<file path="config.mk">
export PLATFORM = ihp-sg13g2
export DESIGN_NAME = present_round_ctrl
export DESIGN_NICKNAME = d
export VERILOG_FILES = /design/src/rtl/present_pkg.sv /design/src/rtl/present_key_update.sv /design/src/rtl/present_round_ctrl.sv
export SDC_FILE = /design/constraint.sdc
export NUM_CORES = 1
export LEC_CHECK = 0
export ABC_AREA = 1
export BUFFER_PORTS_ARGS = -buffer_cell sg13g2_buf_2
export CORE_ASPECT_RATIO = 1.1
export CORE_MARGIN = 22
export CORE_UTILIZATION = 27
export DETAILED_ROUTE_END_ITERATION = 8
export PLACE_DENSITY_LB_ADDON = 0.3
export SYNTH_ARGS = -nofsm -noshare
export SYNTH_HDL_FRONTEND = slang
export SYNTH_SLANG_ARGS = --single-unit
export TNS_END_PERCENT = 5
</file>
<file path="constraint.sdc">
create_clock -name inClk -period 1.1 [get_ports inClk]
set_input_delay 0.055 -clock inClk [delete_from_list [all_inputs] [get_ports inClk]]
set_output_delay 0.055 -clock inClk [all_outputs]
set_load 0.02 [all_outputs]
</file>
<file path="src/rtl/present_pkg.sv">
// Shared PRESENT-80 constants, controller state encoding and the combinational round function.
package present_pkg;

  localparam int STATE_W        = 64;
  localparam int KEY_W          = 80;
  localparam int ROUND_W        = 5;
  localparam int PRESENT_ROUNDS = 31;

  typedef enum logic [1:0] {
    IDLE  = 2'd0,
    RUN   = 2'd1,
    FINAL = 2'd2
  } ctrl_state_e;

  function automatic logic [3:0] sbox4(input logic [3:0] x);
    logic [3:0] y;
    case (x)
      4'h0: y = 4'hC;
      4'h1: y = 4'h5;
      4'h2: y = 4'h6;
      4'h3: y = 4'hB;
      4'h4: y = 4'h9;
      4'h5: y = 4'h0;
      4'h6: y = 4'hA;
      4'h7: y = 4'hD;
      4'h8: y = 4'h3;
      4'h9: y = 4'hE;
      4'hA: y = 4'hF;
      4'hB: y = 4'h8;
      4'hC: y = 4'h4;
      4'hD: y = 4'h7;
      4'hE: y = 4'h1;
      default: y = 4'h2;
    endcase
    return y;
  endfunction

  // Bit i moves to position 16*i mod 63; bit 63 stays in place.
  function automatic logic [STATE_W-1:0] pLayer(input logic [STATE_W-1:0] x);
    logic [STATE_W-1:0] y;
    y = '0;
    for (int i = 0; i < STATE_W - 1; i++) begin
      y[(i * 16) % 63] = x[i];
    end
    y[STATE_W-1] = x[STATE_W-1];
    return y;
  endfunction

  function automatic logic [STATE_W-1:0] PresentNextStateFun(input logic [STATE_W-1:0] st,
                                                              input logic [STATE_W-1:0] round_key);
    logic [STATE_W-1:0] mixed;
    logic [STATE_W-1:0] subst;
    mixed = st ^ round_key;
    for (int n = 0; n < STATE_W / 4; n++) begin
      subst[n*4 +: 4] = sbox4(mixed[n*4 +: 4]);
    end
    return pLayer(subst);
  endfunction

endpackage

</file>
<file path="src/rtl/present_key_update.sv">
// One step of the PRESENT-80 key schedule, purely combinational.
module present_key_update
  import present_pkg::*;
(
  input  logic [KEY_W-1:0]   inKey,
  input  logic [ROUND_W-1:0] inRound,
  output logic [KEY_W-1:0]   outKey
);

  logic [KEY_W-1:0] rotated;

  // Rotating left by 61 is the same as rotating right by 19.
  always_comb begin
    rotated        = {inKey[18:0], inKey[79:19]};
    outKey         = rotated;
    outKey[79:76]  = sbox4(rotated[79:76]);
    outKey[19:15]  = rotated[19:15] ^ inRound;
  end

endmodule

</file>
<file path="src/rtl/present_round_ctrl.sv">
// Iterative PRESENT-80 encryptor: one round per clock, start/abort handshake, one-cycle result pulse.
module present_round_ctrl
  import present_pkg::*;
#(
  parameter int ROUNDS = PRESENT_ROUNDS
) (
  input  logic               inClk,
  input  logic               inRstN,
  input  logic               inStart,
  input  logic               inAbort,
  input  logic [STATE_W-1:0] inData,
  input  logic [KEY_W-1:0]   inKey,
  output logic               outBusy,
  output logic               outValid,
  output logic [STATE_W-1:0] outData
);

  localparam logic [ROUND_W-1:0] LAST_ROUND = ROUND_W'(ROUNDS);

  ctrl_state_e        fsm, fsm_next;
  logic [STATE_W-1:0] state;
  logic [KEY_W-1:0]   key;
  logic [KEY_W-1:0]   key_next;
  logic [ROUND_W-1:0] round;
  logic               load;
  logic               step;
  logic               emit;

  present_key_update u_key_update (
    .inKey   (key),
    .inRound (round),
    .outKey  (key_next)
  );

  always_ff @(posedge inClk or negedge inRstN) begin
    if (!inRstN) fsm <= IDLE;
    else         fsm <= fsm_next;
  end

  // Abort wins over everything, including a start in IDLE and the result write in FINAL.
  always_comb begin
    fsm_next = fsm;
    load     = 1'b0;
    step     = 1'b0;
    emit     = 1'b0;
    outBusy  = (fsm != IDLE);
    case (fsm)
      IDLE: begin
        if (inStart && !inAbort) begin
          load     = 1'b1;
          fsm_next = RUN;
        end
      end
      RUN: begin
        if (inAbort) begin
          fsm_next = IDLE;
        end else begin
          step = 1'b1;
          if (round == LAST_ROUND) fsm_next = FINAL;
        end
      end
      FINAL: begin
        fsm_next = IDLE;
        emit     = !inAbort;
      end
      default: fsm_next = IDLE;
    endcase
  end

  always_ff @(posedge inClk or negedge inRstN) begin
    if (!inRstN) begin
      state    <= '0;
      key      <= '0;
      round    <= '0;
      outValid <= 1'b0;
      outData  <= '0;
    end else begin
      outValid <= emit;
      if (load) begin
        state <= inData;
        key   <= inKey;
        round <= ROUND_W'(1);
      end else if (step) begin
        state <= PresentNextStateFun(state, key[79:16]);
        key   <= key_next;
        round <= (round == LAST_ROUND) ? round : round + ROUND_W'(1);
      end
      if (emit) outData <= state ^ key[79:16];
    end
  end

endmodule

</file>
==> flow_summary.json, run 1 <==
{
  "status": "finished, violations left",
  "violations": "setup timing",
  "clock_skew_ps": 4.88,
  "initial_core_util": 0.273,
  "row_count": 78,
  "cts_buffers": 32,
  "drv_fanout": 0,
  "ir_drop_mv": 48.1,
  "die_height_um": 342,
  "cp.arrival_ps": 1330,
  "overflow": 0,
  "core_area_sq_um": 79700,
  "yosysUniqueCellTypes": 25,
  "worstReg2RegEnd": "state[32]$_DFFE_PN0P_",
  "cts_tree": "built",
  "r2r_setup_slack_ps": -100,
  "netlist_top_cells_area": "dfrbpq_1 (49%), nand2_1 (10%), a21oi_1 (5.9%)",
  "stdcell_count": 2109,
  "syn_to_final_growth_pct": 38.2,
  "setup_viol": 15,
  "power_mw": 35.9,
  "drtIter0Drc": 730,
  "gp_congestion": 0.543,
  "clock_sinks": 216,
  "synthSimpleGateAreaFrac": 0.215,
  "timing.rr.start": "key[16]$_DFFE_PN0P_",
  "syn_nets": 1637,
  "layout-drive-gt1-share": 0.232,
  "worstPathMaxFanout": 3,
  "die-area_sq_um": 108000,
  "stdcell_area_sq_um": 30100,
  "hold_path_end": "key[61]$_DFFE_PN0P_",
  "grt_antenna_before_repair": 0,
  "rsz0062_at_grt": "yes",
  "crit_type": "reg2reg",
  "nets": 2258,
  "syn_avg_cell_area_sq_um": 14.6,
  "root_buffer": "buf_16",
  "crit_path_end_kind": "register",
  "cp.required_ps": 1240,
  "tightest_slew_ps": 314,
  "dp_hpwl_um": 57700,
  "finalHoldViolCount": 0,
  "postLayoutCoreUtil": 0.378,
  "period_share": 1.09,
  "clk_pin_slew_ps": 30,
  "placed_area_sq_um": 27000,
  "maxSlewViolCount": 0,
  "hp-start": "inKey[61]",
  "crit_chain": "xor2_1, nand2_1, nand2_2, nand2_1, nand2_1, nand3_1, nand2_1, nand2_1",
  "dp.cells": 2008,
  "slew_headroom": 0.875,
  "clkLatencyLatePin_ps": 260,
  "use_metal4": 0.00202,
  "fin_tns_setup_ps": -391,
  "synth.most_common_cell": "nand2_1",
  "drc_errors": 0,
  "antenna_cells": 0,
  "first_pass_iters": 7,
  "yosys_warnings": 1,
  "synthCells": 1489,
  "setup_ws_ps": -95.4,
  "hold_class": "in2reg",
  "grt_pass1_wl_um": 97200,
  "slowest_delay_ps": 260,
  "taps": 0,
  "synth_compound_area_frac": 0.169,
  "synth_comb_area_leader": "simple AND/OR/NAND/NOR gates",
  "p_per_area_nw_per_um2": 1190,
  "synth_common_cells": "nand2_1 (299), dfrbpq_1 (216), a21oi_1 (142), o21ai_1 (137), inv_1 (127)",
  "slowest_stage": "nand3_1",
  "clock.fmax_mhz": 837,
  "die_w_um": 315,
  "synth.mux.area_fraction": 0,
  "yosysSeqAreaShare": 0.486,
  "post-place-ws_ps": -183,
  "clockBufferDepth": 3,
  "h-tree-depth": 2,
  "cap_violations": 0,
  "top_usage_layer": "Metal2",
  "grt_start_max_net_pins": 9,
  "routed_wl_um": 68400,
  "avgRoutedWirePerCell_um": 32.4,
  "path_common_cell": "nand2_1",
  "synth_ff_type": "dfrbpq_1",
  "ys_ff_latch": 216,
  "p_leak_nw": 3300,
  "grt.metal2_usage": 0.206,
  "period_minus_slack_ps": 1200,
  "via_per_inst": 5.89,
  "pin_count": 214,
  "synth_xor_area_frac": 0.0647,
  "rr_worst_depth": 8,
  "yosysTopAreaCell": "dfrbpq_1",
  "vias": 12400,
  "holdWs_ps": 21.7,
  "cp-start-kind": "register",
  "synth_area_sq_um": 21800,
  "ant_nets": 0,
  "numPortBuffers": 213,
  "synth_top_area_share": 0.486,
  "globalRouteTotalUtil": 0.0814,
  "use_metal3": 0.126,
  "hold_path_depth": 3,
  "grt_pass1_vias": 12400
}
## cell type report
cell class | instances | area, sq um
sequential | 216 | 10600
multi-input combinational | 1068 | 9920
timing repair buffer | 661 | 7310
fill | 5136 | 49600
inverter | 131 | 742
clock buffer | 33 | 1500
## power by group
group          internal, mW  switching [mW]  total [mW]
Clock                  4.36            2.43        6.80
Sequential             13.3            1.30        14.6
Combinational          6.09            8.41        14.5
## layout by cell type, fill, tap and decap left out, drive strengths merged
cell / instances
buf: 645
nand2: 326
dfrbpq: 216
a21oi: 142
o21ai: 137
inv: 131
nor2: 127
nand3: 77
a22oi: 73
xor2: 53
dlygate4sd3: 49
xnor2: 44
nand2b: 30
nor3: 21
a21o: 19
and3: 9
a221oi: 8
nor2b: 1
and2: 1
## worst max-delay path: cells and delay by family, from the launching register on
| kind | cells | cell delay [ps] |
|---|---|---|
| flip-flops | 1 | 220 |
| AND/OR/NAND/NOR | 7 | 700 |
| XOR/XNOR | 1 | 160 |
## metal layers
metal   wire length (um)  up-vias  part of all wire
Metal1                 -     6387                 -
Metal2             36400     5703              0.53
Metal3             29400      337              0.43
Metal4              2610        2             0.038
Metal5                17        -           0.00025
## sequential cells by signal, summed over array words and instances (netlist names)
name,count
fsm,2
outValid,1
state,64
outData,64
key,80
round,5
## how the worst max path moves through the flow
stage / start / end / slack [ps] / cells past startpoint
5_1_grt: state[2]$_DFFE_PN0P_ / state[32]$_DFFE_PN0P_ / -190 / 9
2_1_floorplan: key[18]$_DFFE_PN0P_ / state[32]$_DFFE_PN0P_ / 150 / 9
6_report: key[16]$_DFFE_PN0P_ / state[32]$_DFFE_PN0P_ / -100 / 8
4_1_cts: key[16]$_DFFE_PN0P_ / state[32]$_DFFE_PN0P_ / -90 / 8
3_5_place_dp: state[48]$_DFFE_PN0P_ / state[12]$_DFFE_PN0P_ / -180 / 9
3_3_place_gp: state[2]$_DFFE_PN0P_ / state[32]$_DFFE_PN0P_ / -160 / 8
## cell families (layout without fill, tap and decap cells)
family | count (synthesis) | count (layout)
simple gates | 592 | 592
buf+inv | 205 | 825
compound gates | 379 | 379
xor+xnor | 97 | 97
flops | 216 | 216
## repair_timing
action	4_1_cts	5_1_grt
endpoints found under the hold margin	49	0
endpoints found under the setup margin	143	154
hold buffers	49	0
pin swaps	17	44
setup buffers	10	11
resized for setup	38	87
Power figures use the tool's default switching activity.
==> run 2: changes to the inputs <==
CTS_CLUSTER_SIZE = 6   (was not set)
HOLD_SLACK_MARGIN = 0.12   (was not set)
==> flow_summary.json, run 2 (synthesis gave the netlist of run 1 again) <==
{
  "status": "finished, violations left",
  "violations": "setup timing",
  "root_buffer": "buf_16",
  "slowest_delay_ps": 260,
  "routed_wl_um": 70700,
  "path_buf_inv": 0,
  "first_pass_iters": 7,
  "worstPathMaxFanout": 3,
  "finalHoldViolCount": 0,
  "core_area_sq_um": 79700,
  "crit_type": "reg2reg",
  "cp.arrival_ps": 1330,
  "p_leak_nw": 3220,
  "period_share": 1.07,
  "via_per_inst": 5.84,
  "largest_reg_flops": 80,
  "drv_fanout": 0,
  "gp_congestion": 0.543,
  "ir_drop_mv": 54.6,
  "dp_hpwl_um": 57700,
  "power_mw": 38.6,
  "dp.cells": 2008,
  "grt_antenna_before_repair": 0,
  "avgRoutedWirePerCell_um": 31.9,
  "die-area_sq_um": 108000,
  "crit_path_end_kind": "register",
  "largest_register": "key",
  "grt_pass1_wl_um": 100000,
  "post-place-ws_ps": -183,
  "path_common_cell": "nand2_1",
  "clock.fmax_mhz": 848,
  "period_minus_slack_ps": 1180,
  "layout_commonest_cell": "nand2_1",
  "clock_sinks": 216,
  "cap_violations": 0,
  "cts_buffers": 45,
  "layout-drive-gt1-share": 0.226,
  "slew_headroom": 0.878,
  "clockBufferDepth": 3,
  "slowest_stage": "nand3_1",
  "clk_pin_slew_ps": 20,
  "cp-start-kind": "register",
  "die_w_um": 315,
  "setup_ws_ps": -79.1,
  "grt_start_max_net_pins": 9,
  "postLayoutCoreUtil": 0.405,
  "setup_viol": 31,
  "nets": 2364,
  "syn_to_final_growth_pct": 48.2,
  "layout_common_cells": "nand2_1 (287), buf_2 (270), buf_1 (249)",
  "taps": 0,
  "grt_pass1_vias": 12900,
  "p_per_area_nw_per_um2": 1200,
  "top_regs": "key x80, outData x64, state x64",
  "drc_errors": 0,
  "vias": 13000,
  "crit_chain": "xor2_1, nand2_1, nand2_2, nand2_1, nand2_1, nand3_1, nand2_1, nand2_1",
  "holdWs_ps": 155,
  "critical_path.top_delay_family": "simple AND/OR/NAND/NOR gates",
  "stdcell_count": 2218,
  "maxSlewViolCount": 0,
  "overflow": 0,
  "h-tree-depth": 3,
  "globalRouteTotalUtil": 0.0842,
  "tightest_slew_ps": 306,
  "drtIter0Drc": 883,
  "clkLatencyLatePin_ps": 270,
  "pin_count": 214,
  "rsz0062_at_grt": "yes",
  "initial_core_util": 0.273,
  "cp.required_ps": 1250,
  "clock_skew_ps": 7.99,
  "row_count": 78,
  "die_height_um": 342,
  "numPortBuffers": 213,
  "cts_tree": "built",
  "ant_nets": 0,
  "hold_class": "in2reg",
  "antenna_cells": 0
}
-- run 2: routing by layer --
metal	track usage	up-vias	routed length (um)
Metal5	0	-	49
Metal4	0.00233	3	3040
Metal3	0.128	373	29900
Metal2	0.215	5979	37800
Metal1	-	6606	-
-- run 2: worst reg2reg max path: cells and delay by family, from the launching register on --
kind | cells | stage delay, ps
and+or+nand+nor | 7 | 700
DFF | 1 | 220
xor gates and xnor gates | 1 | 160
-- run 2: area by class of cell --
class	count	area (sq um)
clock buffer	49	2220
fill	4977	47400
inverter	131	749
multi-input combinational	1068	9910
sequential	216	10600
timing repair buffer	754	8760
-- run 2: through the flow --
stage	area (sq um)	TNS [ps]
global placement	27000	-12070
detailed placement	27000	-13230
floorplan	21800	0
CTS	31900	-1090
global route	32300	-6670
finish	32300	-565
-- run 2: worst paths after layout --
path                                              start                       to  slack, ps  depth (start not counted)
worst min-delay path                         inData[41]    state[41]$_DFFE_PN0P_        150                          4
min in group asynchronous                        inRstN  outData[40]$_DFFE_PN0P_        460                          2
worst max-delay path                key[16]$_DFFE_PN0P_    state[32]$_DFFE_PN0P_        -80                          8
max in group asynchronous                        inRstN      key[47]$_DFFE_PN0P_        170                          4
worst max register to register      key[16]$_DFFE_PN0P_    state[32]$_DFFE_PN0P_        -80                          8
worst min register to register  outData[13]$_DFFE_PN0P_  outData[13]$_DFFE_PN0P_        300                          2
-- run 2: timing repair --
| action | CTS | global route |
|---|---|---|
| setup buffers | 9 | 8 |
| gates cloned | 0 | 0 |
| hold buffers | 143 | 1 |
| pin swaps | 15 | 25 |
| endpoints found under the hold margin | 143 | 1 |
| gates resized for setup | 45 | 67 |
| endpoints found under the setup margin | 145 | 156 |
-- run 2: power breakdown --
group / total (mW) / internal [mW] / switching, mW
clock: 9.27 / 6.46 / 2.81
sequential: 14.6 / 13.3 / 1.31
combinational: 14.7 / 6.28 / 8.47
==> run 3: changes to the inputs <==
==> constraint.sdc (replaced) <==
create_clock -name inClk -period 1.1 [get_ports inClk]
set_input_delay 0.22 -clock inClk [delete_from_list [all_inputs] [get_ports inClk]]
set_output_delay 0.22 -clock inClk [all_outputs]
set_load 0.02 [all_outputs]
==> flow_summary.json, run 3 (synthesis gave the netlist of run 1 again) <==
{
  "clock_sinks": 216,
  "taps": 0,
  "cp-start-kind": "register",
  "worstPathMaxFanout": 4,
  "drv_fanout": 0,
  "post-place-ws_ps": -704,
  "dp_hpwl_um": 57700,
  "syn_to_final_growth_pct": 39.9,
  "status": "finished, violations left",
  "pin_count": 214,
  "core_area_sq_um": 79700,
  "grt_start_max_net_pins": 9,
  "overflow": 0,
  "power_mw": 38.9,
  "root_buffer": "buf_16",
  "top_regs": "key x80, outData x64, state x64",
  "avgRoutedWirePerCell_um": 32.7,
  "crit_chain": "xor2_1, buf_8, buf_8, nand3_1, nand3_1, nand3_1, nand2_1, nand2_1",
  "layout-drive-gt1-share": 0.266,
  "slowest_delay_ps": 240,
  "antenna_cells": 0,
  "drtIter0Drc": 747,
  "largest_reg_flops": 80,
  "die-area_sq_um": 108000,
  "nets": 2262,
  "finalHoldViolCount": 0,
  "largest_register": "key",
  "layout_commonest_cell": "buf_2",
  "initial_core_util": 0.273,
  "layout_common_cells": "buf_2 (285), nand2_1 (267), buf_1 (259)",
  "p_per_area_nw_per_um2": 1280,
  "cp.required_ps": 1250,
  "clkLatencyLatePin_ps": 270,
  "setup_ws_ps": -43.6,
  "setup_viol": 19,
  "clock_skew_ps": 8.16,
  "slew_headroom": 0.885,
  "gp_congestion": 0.526,
  "cts_buffers": 45,
  "grt_pass1_vias": 12500,
  "tightest_slew_ps": 289,
  "period_minus_slack_ps": 1140,
  "rsz0062_at_grt": "yes",
  "h-tree-depth": 3,
  "routed_wl_um": 69300,
  "path_buf_inv": 2,
  "crit_path_end_kind": "register",
  "globalRouteTotalUtil": 0.0817,
  "hold_class": "in2reg",
  "via_per_inst": 5.93,
  "cp.arrival_ps": 1290,
  "cap_violations": 0,
  "row_count": 78,
  "grt_pass1_wl_um": 97600,
  "period_share": 1.04,
  "drc_errors": 0,
  "p_leak_nw": 3290,
  "grt_antenna_before_repair": 0,
  "clk_pin_slew_ps": 20,
  "die_w_um": 315,
  "postLayoutCoreUtil": 0.382,
  "numPortBuffers": 213,
  "first_pass_iters": 6,
  "path_common_cell": "nand3_1",
  "clock.fmax_mhz": 874,
  "cts_tree": "built",
  "die_height_um": 342,
  "maxSlewViolCount": 0,
  "ant_nets": 0,
  "crit_type": "reg2reg",
  "slowest_stage": "xor2_1",
  "critical_path.top_delay_family": "simple AND/OR/NAND/NOR gates",
  "ir_drop_mv": 37.4,
  "clockBufferDepth": 3,
  "vias": 12600,
  "violations": "setup timing"
}
run 3: cell count changes in the layout (fill, tap and decap cells not counted), sizes merged:
cell	change
buf	+37
dlygate4sd3	-139
run 3: final timing paths:
kind / to / cells past startpoint / slack [ps] / start
worst min-delay path: key[63]$_DFFE_PN0P_ / 3 / 160 / inKey[63]
max in group asynchronous: state[24]$_DFFE_PN0P_ / 4 / 490 / inRstN
min in group asynchronous: key[6]$_DFFE_PN0P_ / 3 / 330 / inRstN
worst max register to register: state[34]$_DFFE_PN0P_ / 8 / -40 / key[27]$_DFFE_PN0P_
worst min register to register: state[46]$_DFFE_PN0P_ / 2 / 300 / state[46]$_DFFE_PN0P_
worst max-delay path: state[34]$_DFFE_PN0P_ / 8 / -40 / key[27]$_DFFE_PN0P_
run 3: final cells by class:
cell class / instances / area [sq um]
Multi-Input combinational cell: 1068 / 10000
Sequential cell: 216 / 10600
Timing Repair Buffer: 652 / 6830
Fill cell: 5108 / 49200
Inverter: 131 / 744
Clock buffer: 49 / 2220
run 3: worst register-to-register path, stage delays in order, from the launching register on:
cell	delay, ps
dfrbpq_2	190
xor2_1	240
buf_8	150
buf_8	70
nand3_1	90
nand3_1	60
nand3_1	120
nand2_1	70
nand2_1	40
run 3: metal layers:
| metal | wire length [um] | GRT usage | vias to the layer above |
|---|---|---|---|
| Metal3 | 29500 | 0.126 | 365 |
| Metal1 | - | - | 6385 |
| Metal5 | 0 | 0 | - |
| Metal4 | 2560 | 0 | 0 |
| Metal2 | 37200 | 0.209 | 5803 |
run 3: metrics by stage:
step	cell area [sq um]	std cells	TNS [ps]	hold WS [ps]
after floorplan	21800	1489	0	276
after global placement	27000	2028	-33560	291
after detailed placement	27000	2034	-44750	293
after CTS	29700	2097	-407	120
after global routing	30500	2116	-4150	126
final	30500	2116	-364	163
run 3: where the power goes:
| group | switching, mW | internal, mW |
|---|---|---|
| combinational | 8.66 | 6.33 |
| clock | 2.86 | 6.47 |
| sequential | 1.28 | 13.3 |
run 3: timing repair:
action / CTS / global route
endpoints found under the setup margin: 146 / 196
hold buffers: 5 / 0
endpoints found under the hold margin: 5 / 0
setup buffers: 10 / 23
pin swaps: 29 / 55
resized for setup: 67 / 126
